## src/rtl/bcd_seg_display_pkg.sv

```systemverilog
// Shared constants, glyph table and FSM state type for the BCD seven-segment display.
// Latency: n/a (package only).
// Backpressure: n/a (package only).
package bcd_seg_display_pkg;

  // Active-low segment patterns, bit order {g,f,e,d,c,b,a}
  localparam logic [6:0] SEG_BLANK = 7'h7F;
  localparam logic [6:0] SEG_DASH  = 7'h3F;

  // Glyphs for nibble values 0..F; listed from F down to 0 so index n holds glyph n
  localparam logic [15:0][6:0] SEG_GLYPH = {
    7'h0E, 7'h06, 7'h21, 7'h46, 7'h03, 7'h08,        // F E d C b A
    7'h10, 7'h00, 7'h78, 7'h02, 7'h12, 7'h19,        // 9 8 7 6 5 4
    7'h30, 7'h24, 7'h79, 7'h40                       // 3 2 1 0
  };

  typedef enum logic [1:0] {
    IDLE  = 2'd0,
    SHIFT = 2'd1,
    LOAD  = 2'd2
  } state_t;

  // Ceiling log2, never less than 1 so a counter always has at least one bit
  function automatic int clog2(input int n);
    int r;
    r = 0;
    for (int v = n - 1; v > 0; v = v >> 1) r++;
    return (r < 1) ? 1 : r;
  endfunction

endpackage

```

## src/rtl/bcd_seg_display_seg7_decode.sv

```systemverilog
// Nibble to active-low seven-segment glyph (0-9, A-F).
// Latency: combinational.
// Backpressure: none.
module seg7_decode
  import bcd_seg_display_pkg::*;
(
  input  logic [3:0] nib,
  output logic [6:0] seg
);

  assign seg = SEG_GLYPH[nib];

endmodule

```

## src/rtl/bcd_seg_display.sv

```systemverilog
// Iterative value-to-seven-segment converter (double dabble in decimal, plain shift in hex).
// Latency: start accepted at edge E0, seg/overflow/done update at edge E(WIDTH+1).
// Backpressure: start is ignored while busy=1; nothing is queued.
module bcd_seg_display
  import bcd_seg_display_pkg::*;
#(
  parameter int WIDTH    = 8,
  parameter int DIGITS   = 3,
  parameter int BLANK_LZ = 1
) (
  input  logic                  clk,
  input  logic                  reset_n,
  input  logic                  start,
  input  logic [WIDTH-1:0]      value,
  input  logic                  dec_mode,
  output logic                  busy,
  output logic                  done,
  output logic                  overflow,
  output logic [7*DIGITS-1:0]   seg
);

  localparam int CW = clog2(WIDTH + 1);
  localparam int DW = 4 * DIGITS;

  state_t            state_q, state_d;
  logic [WIDTH-1:0]  val_q;
  logic [DW-1:0]     dig_q;
  logic [DW-1:0]     dig_adj;
  logic [DW-1:0]     dig_nxt;
  logic              dec_q;
  logic              ovf_sticky;
  logic [CW-1:0]     cnt_q;
  logic              busy_d, done_d;
  logic              accept, shift_en, out_en;
  logic [6:0]        glyph [DIGITS];
  logic [7*DIGITS-1:0] seg_nxt;

  // State register
  always_ff @(posedge clk or negedge reset_n) begin
    if (!reset_n) state_q <= IDLE;
    else          state_q <= state_d;
  end

  // Next state and per-state control strobes
  always_comb begin
    state_d  = state_q;
    busy_d   = 1'b0;
    done_d   = 1'b0;
    accept   = 1'b0;
    shift_en = 1'b0;
    out_en   = 1'b0;
    case (state_q)
      IDLE: begin
        if (start) begin
          accept  = 1'b1;
          busy_d  = 1'b1;
          state_d = SHIFT;
        end
      end
      SHIFT: begin
        busy_d   = 1'b1;
        shift_en = 1'b1;
        if (cnt_q == CW'(1)) state_d = LOAD;
      end
      LOAD: begin
        out_en  = 1'b1;
        done_d  = 1'b1;
        state_d = IDLE;
      end
      default: state_d = IDLE;
    endcase
  end

  // Add-3 correction on nibbles >= 5 before each shift; skipped in hex so latency is identical
  always_comb begin
    dig_adj = dig_q;
    if (dec_q) begin
      for (int k = 0; k < DIGITS; k++) begin
        if (dig_q[4*k +: 4] >= 4'd5) dig_adj[4*k +: 4] = dig_q[4*k +: 4] + 4'd3;
      end
    end
  end

  // Digit register takes the value MSB; its own MSB falls off and feeds the sticky overflow
  assign dig_nxt = {dig_adj[DW-2:0], val_q[WIDTH-1]};

  genvar g;
  generate
    for (g = 0; g < DIGITS; g++) begin : g_dec
      seg7_decode u_dec (
        .nib (dig_q[4*g +: 4]),
        .seg (glyph[g])
      );
    end
  endgenerate

  // Final glyph selection: dashes on overflow, otherwise glyphs with optional leading-zero blanking
  always_comb begin
    logic hi_zero;
    seg_nxt = '1;
    hi_zero = 1'b1;
    for (int k = DIGITS - 1; k >= 0; k--) begin
      hi_zero = hi_zero && (dig_q[4*k +: 4] == 4'd0);
      if (ovf_sticky)
        seg_nxt[7*k +: 7] = SEG_DASH;
      else if ((BLANK_LZ != 0) && (k > 0) && hi_zero)
        seg_nxt[7*k +: 7] = SEG_BLANK;
      else
        seg_nxt[7*k +: 7] = glyph[k];
    end
  end

  // Conversion datapath and registered outputs
  always_ff @(posedge clk or negedge reset_n) begin
    if (!reset_n) begin
      val_q      <= '0;
      dig_q      <= '0;
      dec_q      <= 1'b0;
      ovf_sticky <= 1'b0;
      cnt_q      <= '0;
      busy       <= 1'b0;
      done       <= 1'b0;
      overflow   <= 1'b0;
      seg        <= '1;
    end else begin
      busy <= busy_d;
      done <= done_d;
      if (accept) begin
        val_q      <= value;
        dec_q      <= dec_mode;
        dig_q      <= '0;
        ovf_sticky <= 1'b0;
        cnt_q      <= CW'(WIDTH);
      end else if (shift_en) begin
        val_q      <= val_q << 1;
        dig_q      <= dig_nxt;
        ovf_sticky <= ovf_sticky | dig_adj[DW-1];
        cnt_q      <= cnt_q - CW'(1);
      end
      if (out_en) begin
        seg      <= seg_nxt;
        overflow <= ovf_sticky;
      end
    end
  end

endmodule

```

## config.mk

```make
export PLATFORM = ihp-sg13g2
export DESIGN_NAME = bcd_seg_display
export DESIGN_NICKNAME = d
export VERILOG_FILES = /design/src/rtl/bcd_seg_display_pkg.sv /design/src/rtl/bcd_seg_display_seg7_decode.sv /design/src/rtl/bcd_seg_display.sv
export SDC_FILE = /design/constraint.sdc
export NUM_CORES = 1
export LEC_CHECK = 0
export ABC_AREA = 1
export BUFFER_PORTS_ARGS = -buffer_cell sg13g2_buf_1
export CORE_MARGIN = 25
export CORE_UTILIZATION = 40
export CTS_CLUSTER_SIZE = 8
export DETAILED_ROUTE_END_ITERATION = 7
export GPL_ROUTABILITY_DRIVEN = 0
export MAX_ROUTING_LAYER = Metal4
export SLEW_MARGIN = 20
export SYNTH_ARGS = -nofsm -noshare
export SYNTH_HDL_FRONTEND = slang
export SYNTH_SLANG_ARGS = --single-unit
export TNS_END_PERCENT = 5
```

## constraint.sdc

```tcl
create_clock -name clk -period 1.1 [get_ports clk]
set_clock_uncertainty 0.1 [all_clocks]
set_input_delay 0.055 -clock clk [delete_from_list [all_inputs] [get_ports clk]]
set_output_delay 0.055 -clock clk [all_outputs]
set_load 0.01 [all_outputs]
```

* Word-level counts from Yosys, hierarchy flattened *
Memories as Yosys holds them, arrays and structs flattened.
Index checks and enable logic that the tools add are counted.

word-level totals
  output and inout bits = 24
  memories kept = 3
  bits in registers = 52
  bits of input ports = 12
  bits in read-only memories = 336
  logic and storage cells = 63

memories
  name              words  width  rd ports  clocked after memory_dff  write ports  line                               RTL
  (name not given)  16     7      1         0                         0            bcd_seg_display_seg7_decode.sv:11  assign seg = SEG_GLYPH[nib];
  (name not given)  16     7      1         0                         0            bcd_seg_display_seg7_decode.sv:11
  (name not given)  16     7      1         0                         0            bcd_seg_display_seg7_decode.sv:11

operators by class
  add/subtract/negate cells = 4
  reduce and logical (&&, ||, !) cells = 6
  equality and inequality tests = 5
  bitwise operators = 1
  $lt $le $gt $ge = 6
  multiplexer cells = 28

operators with widths
  cell                                                                    count
  7-bit two-way mux                                                       8
  12-bit two-way mux                                                      3
  4-bit two-way mux                                                       5
  8-bit two-way mux                                                       2
  4-bit by 5-bit < comparator with 1-bit output (second input constant)   3
  4-bit by 2-bit adder with 4-bit output (second input constant)          3
  4-bit by 3-bit >= comparator with 1-bit output (second input constant)  3
  4-bit logical NOT                                                       2
  1-bit two-way mux                                                       6
  4-bit by 1-bit == test with 1-bit output (second input constant)        1
  2-bit two-way mux                                                       2
  2-bit inequality test (second input constant)                           2
  2-bit one-hot mux with 2 select lines                                   1
  4-bit by 1-bit subtractor with 4-bit output (second input constant)     1
  2-bit by 1-bit == test with 1-bit output (second input constant)        1
  2-bit == test (second input constant)                                   1
  2-bit logical NOT                                                       1
  1-bit one-hot mux with 2 select lines                                   1
  2-bit AND reduction                                                     1
  2-bit nonzero test                                                      1
  1-bit logical AND                                                       1
  1-bit bitwise OR                                                        1

* Logic depth before layout (Yosys ltp) *
Gate-level depths: netlist of the first run.

  depth in word-level cells = 6
  gate-level depth with buffers = 8
  gate-level depth less buffers = 8

* Hierarchy *
From an unflattened synthesis of the first run, not the netlist that was laid out.

second synthesis, totals
  cells, all modules = 381
  area, all modules = 5259.5 um2

modules (own cells, without submodules)
  module                             sequential area each (um2)  cells each  instances  area each (um2)
  bcd_seg_display                    2547.4                      264         1          4230.9
  seg7_decode at g_dec[0].u_dec ...  0.0                         41          2          344.7
  seg7_decode at g_dec[2].u_dec      0.0                         35          1          339.2

* Worst setup path after synthesis of the first run *
Ideal clock, no wire load.

  kind = flip-flop to flip-flop
  start point = register state_q[1]
  end point = register dig_q[8]
  required time = 0.873 ns
  period minus slack after synthesis = 0.992 ns
  path buffers = 2
  setup time = 0.127 ns
  arrival time = 0.764 ns
  path slack = 0.108 ns
  stages on the path, launching flop included = 9
  path through = dfrbpq_1 > inv_2 > nand3_1 > buf_8 > inv_8 > nor2_2 > inv_4 > buf_8 > o21ai_1

between the ends
  word-level cells in the longest chain between the ends = 3
  elaborated cells between the ends (all ways) = 6
  classes of those cells = eq/ne (1); mux (3); reduce/logical (2)

RTL lines
  element                                                                        line                    RTL
  start: declaration                                                             bcd_seg_display.sv:25   state_t state_q, state_d;
  start signal: assignment                                                       bcd_seg_display.sv:41   else state_q <= state_d;
  2-bit by 1-bit == test with 1-bit output or 2-bit logical NOT (tied branches)  bcd_seg_display.sv:52   case (state_q)
  1-bit two-way mux                                                              bcd_seg_display.sv:52
  2-bit nonzero test (no source line) or 12-bit two-way mux (tied branches)      n/a
  end signal: assignment                                                         bcd_seg_display.sv:136  dig_q <= dig_nxt;
  end: declaration                                                               bcd_seg_display.sv:27   logic [DW-1:0] dig_q;

Several ways; a longest one is shown, not always the timed one.
A chain may end at the register's enable or synchronous reset.

* Worst setup path after layout of the first run *
  start point = register dig_q[11]
  end point = register dig_q[9]

between the ends
  word-level cells in the longest chain between the ends = 5

RTL lines
  element                                         line                    RTL
  4-bit by 3-bit >= comparator with 1-bit output  bcd_seg_display.sv:79   if (dig_q[4*k +: 4] >= 4'd5) dig_adj[4*k +: 4] = dig_q[4*k +: 4] + 4'd3;
  4-bit two-way mux                               bcd_seg_display.sv:79
  12-bit two-way mux                              bcd_seg_display.sv:77   if (dec_q) begin
  12-bit two-way mux                              bcd_seg_display.sv:134  end else if (shift_en) begin
  12-bit two-way mux                              bcd_seg_display.sv:128  if (accept) begin

No other way between the ends. The select of a mux whose other input is x is not followed.

==> results of run 1 <==
[sequential cells by signal, indices dropped and copies added (netlist names)]
name and cells:
cnt_q 4, busy 1, dec_q 1, done 1, overflow 1, dig_q 12, state_q 2, seg 21
ovf_sticky 1, val_q 8
[metrics by stage]
stage	instance area (sq um)	worst slack (ns)
2_1_floorplan	4980	0.108
3_3_place_gp	5440	0.0641
3_5_place_dp	5440	0.0778
4_1_cts	5740	0.0601
5_1_grt	5760	-0.000772
6_report	5760	0.0842
[cell type report]
cell class              instances  area [sq um]
clock inverters                 4          21.8
fillers                       759          6390
repair buffers                 86           757
clock buffers                   9           131
inverters                      62           368
multi-input cells             224          1930
flip-flops and latches         52          2550
[path summary, 6_finish.rpt]
kind / end / cells after the start / slack, ns / start
worst max-delay path: dig_q[9]$_DFFE_PN0P_ / 7 / 0.08 / dig_q[11]$_DFFE_PN0P_
worst min-delay path: val_q[3]$_DFFE_PN0P_ / 1 / 0.01 / reset_n
worst max register to register: dig_q[9]$_DFFE_PN0P_ / 7 / 0.08 / dig_q[11]$_DFFE_PN0P_
worst min register to register: overflow$_DFFE_PN0P_ / 2 / 0.19 / overflow$_DFFE_PN0P_
max in group asynchronous: seg[1]$_DFFE_PN1P_ / 3 / 0.50 / reset_n
min in group clk: overflow$_DFFE_PN0P_ / 2 / 0.19 / overflow$_DFFE_PN0P_
[per-layer routing]
layer | track usage [%] | wire length [um] | vias to the layer above
Metal1 | - | - | 1343
Metal2 | 12.0 | 4770 | 1087
Metal3 | 7.88 | 4190 | 29
Metal4 | 0 | 129 | 0
Metal5 | - | 0 | -
[cell families after synthesis]
kind of cell | synth area share [%]
xor+xnor | 0.291
simple gates | 23.2
flops | 51.1
compound gates | 15.1
buf+inv | 10.3
[cells in the final DEF, fill, tap and decap left out, types with 2 or more instances in the layout]
cell type / instances
buf_1: 65
nor3_1: 6
a21oi_1: 17
buf_4: 9
dlygate4sd3_1: 9
o21ai_1: 52
a21o_1: 2
nand3b_1: 4
nand2_1: 62
inv_4: 3
nor2_1: 28
buf_8: 2
dfrbpq_1: 51
buf_2: 10
nand3_1: 33
inv_1: 61
nor2_2: 6
a22oi_1: 8
[cell usage after synthesis]
master | count | area share [%]
a21o_1 | 2 | 0.51
a21oi_1 | 17 | 3.1
a221oi_1 | 1 | 0.29
a22oi_1 | 8 | 1.7
buf_1 | 3 | 0.44
buf_2 | 1 | 0.18
buf_4 | 3 | 0.87
buf_8 | 3 | 1.4
dfrbpq_1 | 52 | 51
inv_1 | 57 | 6.2
inv_2 | 1 | 0.15
inv_4 | 3 | 0.66
inv_8 | 1 | 0.36
nand2_1 | 62 | 9.0
nand2_2 | 1 | 0.22
nand3_1 | 33 | 6.0
nand3b_1 | 4 | 1.0
nand4_1 | 1 | 0.22
nor2_1 | 30 | 4.4
nor2_2 | 4 | 0.87
nor2b_1 | 2 | 0.36
nor3_1 | 6 | 1.1
o21ai_1 | 52 | 9.5
xnor2_1 | 1 | 0.29
[worst reg2reg max path, stage delays in order (launching register included)]
cell,delay [ns]
dfrbpq_1,0.22
inv_1,0.08
nand2_1,0.08
nor2_1,0.12
nand2_1,0.11
nand3_1,0.06
nand2_1,0.05
o21ai_1,0.07
[where the power goes]
part	switching (mW)	internal [mW]
logic	1.70	1.02
clock network	0.400	0.313
registers	0.272	3.67
total	2.37	5.00
[what timing repair did]
action,in CTS,in global routing
hold endpoints to repair,9,0
hold buffers,9,0
gates resized for setup,0,7
setup endpoints to repair,0,12
==> run summary, run 1 <==
CP max FO: 5
total wire length: 9100 um
CTS Buffer Depth: 2
Post-DP HPWL: 7290 um
Slew Limit Headroom: 90.9%
grt total ovfl: 0
initial antenna violation count: 0
Crit-path slowest cell: dfrbpq_1
Pwr Total: 7.37 mW
Syn Inst Count: 348
Max Cap Viol: 0
Vias/cell: 5.63
DIE HEIGHT: 162 um
WL/cell: 20.8 um
Vias: 2,459
# DRC: 0
Initial DRC Count: 160
share of cells above drive strength 1: 8.01%
Fin. Hold Viols: 0
die width: 162 um
Critical Path Max Stage Delay: 0.22 ns
crit end category: flop
IO Port Bufs: 35
Worst EP arrival: 1.03 ns
clk sink count: 52
f_max: 0.984 GHz
worst path cell trace: inv_1, nand2_1, nor2_1, nand2_1, nand3_1, nand2_1, o21ai_1
Yosys warnings: 1
RSZ-0062 raised after global routing: true
placed cell count: 415
required time of the worst setup path: 1.11 ns
vias in the first global route: 2,541
syn nets: 360
P_leak: 417 nW
fin util: 47.4%
clock slew at reported path FFs: 0.05 ns
Syn Std Cell Area: 0.00498 sq mm
Tcrit/Tclk final: 92.3%
crit path buf inv count: 1
status: completed
Slew Limit Fails: 0
CTS tree: done
clk root buf: buf_4
drt first pass iters: 5
die area: 0.0261 sq mm
pins over their fanout limit: 0
Post-Layout Cell Count: 437
pin count of the biggest net entering global routing: 9
Hold Crit Class: input port to asynchronous set/reset pin
Hold Worst Slack: 0.0122 ns
register area share after synthesis: 51.1%
crit-path most repeated cell: nand2_1
critical path class: flop to flop
Top delay family on crit path: simple AND/OR/NAND/NOR gates
Rows: 29
later-pin clock latency in the skew report: 0.23 ns
Peak VDD IR: 10.2 mV
PwrDens: 1280 mW/mm^2
post-CTS setup buffer count: 0
Mapped Avg Cell Area: 14.3 sq um
setup_tns: 0 ns
Post-layout nets: 447
first-pass GRT wire length: 14,800 um
TritonCTS Buffers: 9
startpoint types: flop
Tot GR Track Use: 6.74%
FF+latch count, synth: 52
slew of the pin with the lowest slew margin: 0.228 ns
synth-to-layout area growth: 15.6%
I/O Pins: 36
clock period minus worst slack: 1.02 ns
Distinct cells, synth: 24
Setup Viol. Count Final: 0
Antenna diodes: 0
Initial Util: 41.0%
H-tree levels: 3
total core area: 0.0122 sq mm
antenna-violating nets left: 0
TAP cells: 0
Note: power is estimated with default switching activity, not from simulation.
==> run 2, diff against run 1 <==
BUFFER_PORTS_ARGS = -buffer_cell sg13g2_buf_2   (was -buffer_cell sg13g2_buf_1)
==> run 2 against run 1 <==
Critical path depth is 1 lower. Highest routed layer unchanged. Combinational power is 3% higher. Register-to-register slack worse by 0.04 ns.
==> run summary, run 2 (synthesis gave the netlist of run 1 again) <==
WL/cell: 21.9 um (+5.3%)
DIE HEIGHT: 162 um (unchanged)
Slew Limit Fails: 0 (unchanged)
Post-layout nets: 447 (unchanged)
drt first pass iters: 5 (unchanged)
CP max FO: 8 (+3)
grt total ovfl: 0 (unchanged)
slew of the pin with the lowest slew margin: 0.256 ns (+0.0284 ns)
placed cell count: 411 (-0.96%)
Tcrit/Tclk final: 96.2% (+3.9 points)
Largest regs: seg (21), dig_q (12), val_q (8)
Rows: 29 (unchanged)
clock slew at reported path FFs: 0.05 ns (about the same)
critical path class: flop to flop
max reg flops: 21 (unchanged)
required time of the worst setup path: 1.10 ns (about the same)
PwrDens: 1280 mW/mm^2 (-0.15%)
Fin. Hold Viols: 0 (unchanged)
IO Port Bufs: 35 (unchanged)
Initial DRC Count: 141 (-12%)
Top delay family on crit path: buffers and inverters
share of cells above drive strength 1: 16.9% (+8.9 points)
antenna-violating nets left: 0 (unchanged)
die width: 162 um (unchanged)
total core area: 0.0122 sq mm (unchanged)
P_leak: 418 nW (+0.28%)
highest routed layer: Metal4
Crit-path slowest cell: dfrbpq_1
Post-DP HPWL: 7320 um (+0.35%)
f_max: 0.945 GHz (-4.0%)
startpoint types: flop
initial antenna violation count: 0 (unchanged)
clk sink count: 52 (unchanged)
Critical Path Max Stage Delay: 0.20 ns (-0.02 ns)
CTS tree: done
crit path buf inv count: 3 (+2)
setup_tns: 0 ns (unchanged)
Worst EP arrival: 1.06 ns (+0.03 ns)
crit end category: flop
H-tree levels: 3 (unchanged)
Vias/cell: 5.73 (+1.7%)
Initial Util: 41.0% (unchanged)
clk root buf: buf_4
Setup Viol. Count Final: 0 (unchanged)
Antenna diodes: 0 (unchanged)
# DRC: 0 (unchanged)
Hold Crit Class: input port to flop
Slew Limit Headroom: 89.8% (-1.1 points)
WL Metal4: 175 um (+36%)
Metal3 WL: 4330 um (+3.3%)
pin count of the biggest net entering global routing: 9 (unchanged)
WL Metal2: 5070 um (+6.2%)
Pwr Total: 7.47 mW (+1.4%)
commonest non-fill, non-tap cell in the layout: nand2_1
RSZ-0062 raised after global routing: true
pins over their fanout limit: 0 (unchanged)
later-pin clock latency in the skew report: 0.24 ns (about the same)
die area: 0.0261 sq mm (unchanged)
I/O Pins: 36 (unchanged)
Max Cap Viol: 0 (unchanged)
Vias: 2,502 (+1.7%)
vias in the first global route: 2,613 (+2.8%)
Biggest register: seg
Post-Layout Cell Count: 437 (unchanged)
synth-to-layout area growth: 17.4%
most frequent cells in the layout: nand2_1, inv_1, o21ai_1
TAP cells: 0 (unchanged)
clock period minus worst slack: 1.06 ns (+0.0425 ns)
CTS Buffer Depth: 2 (unchanged)
TritonCTS Buffers: 9 (unchanged)
worst path cell trace: inv_4, nand3_1, inv_8, buf_1, a22oi_1, o21ai_1
Peak VDD IR: 15.1 mV (+47%)
Tot GR Track Use: 7.12% (+0.38 points)
first-pass GRT wire length: 15,600 um (+5.0%)
total wire length: 9580 um (+5.3%)
status: completed
run 2: routing by layer:
| metal | vias to the layer above | global-route usage (%) |
|---|---|---|
| Metal1 | 1352 | - |
| Metal2 | 1104 | 12.9 |
| Metal3 | 46 | 8.19 |
| Metal4 | 0 | 0 |
| Metal5 | - | - |
run 2: area by class of cell:
cell class | count | area (sq um)
fillers | 744 | 6310
flip-flops and latches | 52 | 2550
multi-input cells | 224 | 1950
repair buffers | 86 | 826
inverters | 62 | 372
clock buffers | 9 | 131
clock inverters | 4 | 21.8
run 2: tightest hold or removal path: cells and delay by family:
family          cells  cell delay [ns]
simple gates        1             0.11
buf+inv             2             0.25
compound gates      1             0.08
run 2: power breakdown:
| part | internal, mW | switching, mW |
|---|---|---|
| sequential | 3.68 | 0.263 |
| clock | 0.313 | 0.423 |
| combinational | 1.05 | 1.74 |
| total | 5.04 | 2.43 |
run 2: repair_timing:
item                                   4_1_cts  5_1_grt
hold buffers                                10        0
setup buffers                                0        3
gates resized for setup                      0       13
endpoints found under the hold margin       13        0
setup endpoints to repair                    0       25
run 2: path summary, 6_finish.rpt:
| check | from | to | slack, ns | cells after the start |
|---|---|---|---|---|
| max reg2reg | state_q[0]$_DFFE_PN0P_ | val_q[2]$_DFFE_PN0P_ | 0.04 | 6 |
| max | state_q[0]$_DFFE_PN0P_ | val_q[2]$_DFFE_PN0P_ | 0.04 | 6 |
| min in group asynchronous | reset_n | val_q[3]$_DFFE_PN0P_ | 0.33 | 2 |
| min reg2reg | cnt_q[1]$_DFFE_PN0P_ | cnt_q[1]$_DFFE_PN0P_ | 0.20 | 2 |
| min | start | val_q[0]$_DFFE_PN0P_ | 0.20 | 4 |
| max in group asynchronous | reset_n | dig_q[10]$_DFFE_PN0P_ | 0.23 | 4 |
run 2: stage by stage:
| step | setup WS (ns) | utilization, % | area, sq um | hold WS (ns) |
|---|---|---|---|---|
| floorplan | 0.108 | - | 4980 | 0.0520 |
| global placement | 0.0453 | 45.0 | 5470 | 0.143 |
| detailed placement | 0.0439 | 45.0 | 5470 | 0.148 |
| CTS | 0.0163 | 47.6 | 5790 | 0.195 |
| global route | -0.0117 | 48.1 | 5850 | 0.209 |
| finish | 0.0417 | 48.1 | 5850 | 0.199 |
==> run 3, diff against run 2 <==
CTS_CLUSTER_DIAMETER = 60   (was not set)
clock period = 1.3 ns   (was 1.1 ns; I/O delays follow)
==> run 3 against run 2 <==
First-iteration DRC count up 33%. Highest routed layer unchanged. Sequential share of layout area up 1.1 points. Clock power decreased by 16%. Maximum frequency down 7.2%. Largest power group unchanged. Utilization is 1.3 points lower. Hold slack worse by 0.078 ns. Non-clock buffer count down 14. Total power is 17% lower. Critical endpoint is now seg[2]$_DFFE_PN1P_.
==> run summary, run 3 (synthesis gave the netlist of run 1 again) <==
Worst R2R Setup Slack: 0.16 ns (+0.12 ns)
worst slack, placed: 0.137 ns (+0.0932 ns)
register area: 0.00255 sq mm (-0.28%)
P_leak: 424 nW (+1.5%)
critical path class: flop to flop
startpoint types: flop
status: completed
Max Cap Viol: 0 (unchanged)
clk root buf: buf_4
Hold Crit Class: input port to flop
Vias/cell: 5.87 (+2.5%)
die width: 162 um (unchanged)
share of cells above drive strength 1: 14.2% (-2.7 points)
CP max FO: 7 (-1)
CTS tree: done
clock slew at reported path FFs: 0.05 ns (about the same)
Area after DPL: 0.00538 sq mm (-1.7%)
Slew Limit Fails: 0 (unchanged)
Tcrit/Tclk final: 87.7% (-8.5 points)
Biggest register: seg
total core area: 0.0122 sq mm (unchanged)
Worst Slack Setup Final: 0.160 ns (+0.118 ns)
commonest non-fill, non-tap cell in the layout: nand2_1
post-CTS resize count: 0 (unchanged)
total wire length: 9430 um (-1.6%)
setup_tns: 0 ns (unchanged)
Fin. Hold Viols: 0 (unchanged)
I/O Pins: 36 (unchanged)
die area: 0.0261 sq mm (unchanged)
Antenna diodes: 0 (unchanged)
IO Port Bufs: 35 (unchanged)
post-CTS setup buffer count: 0 (unchanged)
pin count of the biggest net entering global routing: 9 (unchanged)
later-pin clock latency in the skew report: 0.24 ns (about the same)
first-pass GRT wire length: 15,600 um (+0.42%)
Worst EP arrival: 1.17 ns (+0.11 ns)
PwrDens: 1090 mW/mm^2 (-15%)
H-tree levels: 3 (unchanged)
DIE HEIGHT: 162 um (unchanged)
RSZ-0062 raised after global routing: false
Largest regs: seg (21), dig_q (12), val_q (8)
# DRC: 0 (unchanged)
required time of the worst setup path: 1.33 ns (+0.23 ns)
max reg flops: 21 (unchanged)
synth-to-layout area growth: 14.2%
Initial Util: 41.0% (unchanged)
most frequent cells in the layout: nand2_1, inv_1, o21ai_1, dfrbpq_1, buf_2
Pwr Total: 6.19 mW (-17%)
TritonCTS Buffers: 9 (unchanged)
Setup Viol. Count Final: 0 (unchanged)
initial antenna violation count: 0 (unchanged)
Peak VDD IR: 13.4 mV (-11%)
pins over their fanout limit: 0 (unchanged)
TAP cells: 0 (unchanged)
clk sink count: 52 (unchanged)
clock period minus worst slack: 1.14 ns (+0.0820 ns)
Vias: 2,482 (-0.80%)
Initial DRC Count: 188 (+33%)
crit end category: flop
Slew Limit Headroom: 90.8% (+1.0 points)
f_max: 0.877 GHz (-7.2%)
vias in the first global route: 2,602 (-0.42%)
drt first pass iters: 4 (-1)
Post-DP HPWL: 7190 um (-1.7%)
antenna-violating nets left: 0 (unchanged)
Tot GR Track Use: 7.14% (+0.016 points)
slew of the pin with the lowest slew margin: 0.230 ns (-0.0258 ns)
CTS Buffer Depth: 2 (unchanged)
Post-layout nets: 433 (-3.1%)
fin util: 46.8% (-1.3 points)
Rows: 29 (unchanged)
WL/cell: 22.3 um (+1.7%)
grt total ovfl: 0 (unchanged)
fill count: 759 (+2.0%)
Finished Cell Area: 0.00569 sq mm (-2.7%)
Multi-input gate area: 0.00192 sq mm (-1.1%)
## run 3: cell types whose count changed in the layout (fill, tap and decap cells not counted), moves of 2 or more
cell | before | now
nor2_1 | 28 | 30
buf_1 | 32 | 21
nor2_2 | 6 | 4
inv_1 | 59 | 61
inv_2 | 3 | 1
buf_4 | 12 | 9
dfrbpq_2 | 4 | 0
dfrbpq_1 | 48 | 52
## run 3: per-stage QoR
stage                     hold slack (ns)  std cells
final                               0.121        423
after global routing                0.118        423
after CTS                         0.00924        422
after detailed placement            0.154        400
after global placement              0.146        400
after floorplan                    0.0620        348
## run 3: worst paths after layout
| check | from | to | depth (start not counted) |
|---|---|---|---|
| worst max register to register | state_q[1]$_DFFE_PN0P_ | seg[2]$_DFFE_PN1P_ | 5 |
| worst min-delay path | start | busy$_DFF_PN0_ | 5 |
| max in group asynchronous | reset_n | val_q[2]$_DFFE_PN0P_ | 4 |
| min in group asynchronous | reset_n | dig_q[5]$_DFFE_PN0P_ | 2 |
| worst max-delay path | state_q[1]$_DFFE_PN0P_ | seg[2]$_DFFE_PN1P_ | 5 |
| worst min register to register | val_q[7]$_DFFE_PN0P_ | dig_q[0]$_DFFE_PN0P_ | 2 |
## run 3: power breakdown
part / total (mW) / switching (mW) / internal [mW]
Combinational: 2.19 / 1.38 / 0.811
Clock: 0.621 / 0.356 / 0.265
Sequential: 3.37 / 0.269 / 3.10
Total: 6.19 / 2.01 / 4.18
## run 3: final cells by class
class	count	area share (%)
flip-flops and latches	52	44.7
multi-input cells	224	33.8
repair buffers	72	12.3
inverters	62	6.47
clock buffers	9	2.29
clock inverters	4	0.382
## run 3: routing by layer
layer / up-vias / wire [um] / track usage (%)
Metal1: 1310 / - / -
Metal2: 1120 / 4860 / 13.2
Metal3: 52 / 4320 / 7.96
Metal4: 0 / 246 / 0
Metal5: - / 0 / -
## run 3: critical path, stage by stage (launching register included)
cell and delay [ns]:
dfrbpq_1 0.23, nand2_2 0.12, buf_1 0.16, inv_1 0.16
buf_1 0.18, o21ai_1 0.08
## run 3: timing repair
action,CTS,global route
hold buffers,9,1
setup endpoints to repair,0,0
hold endpoints to repair,9,3
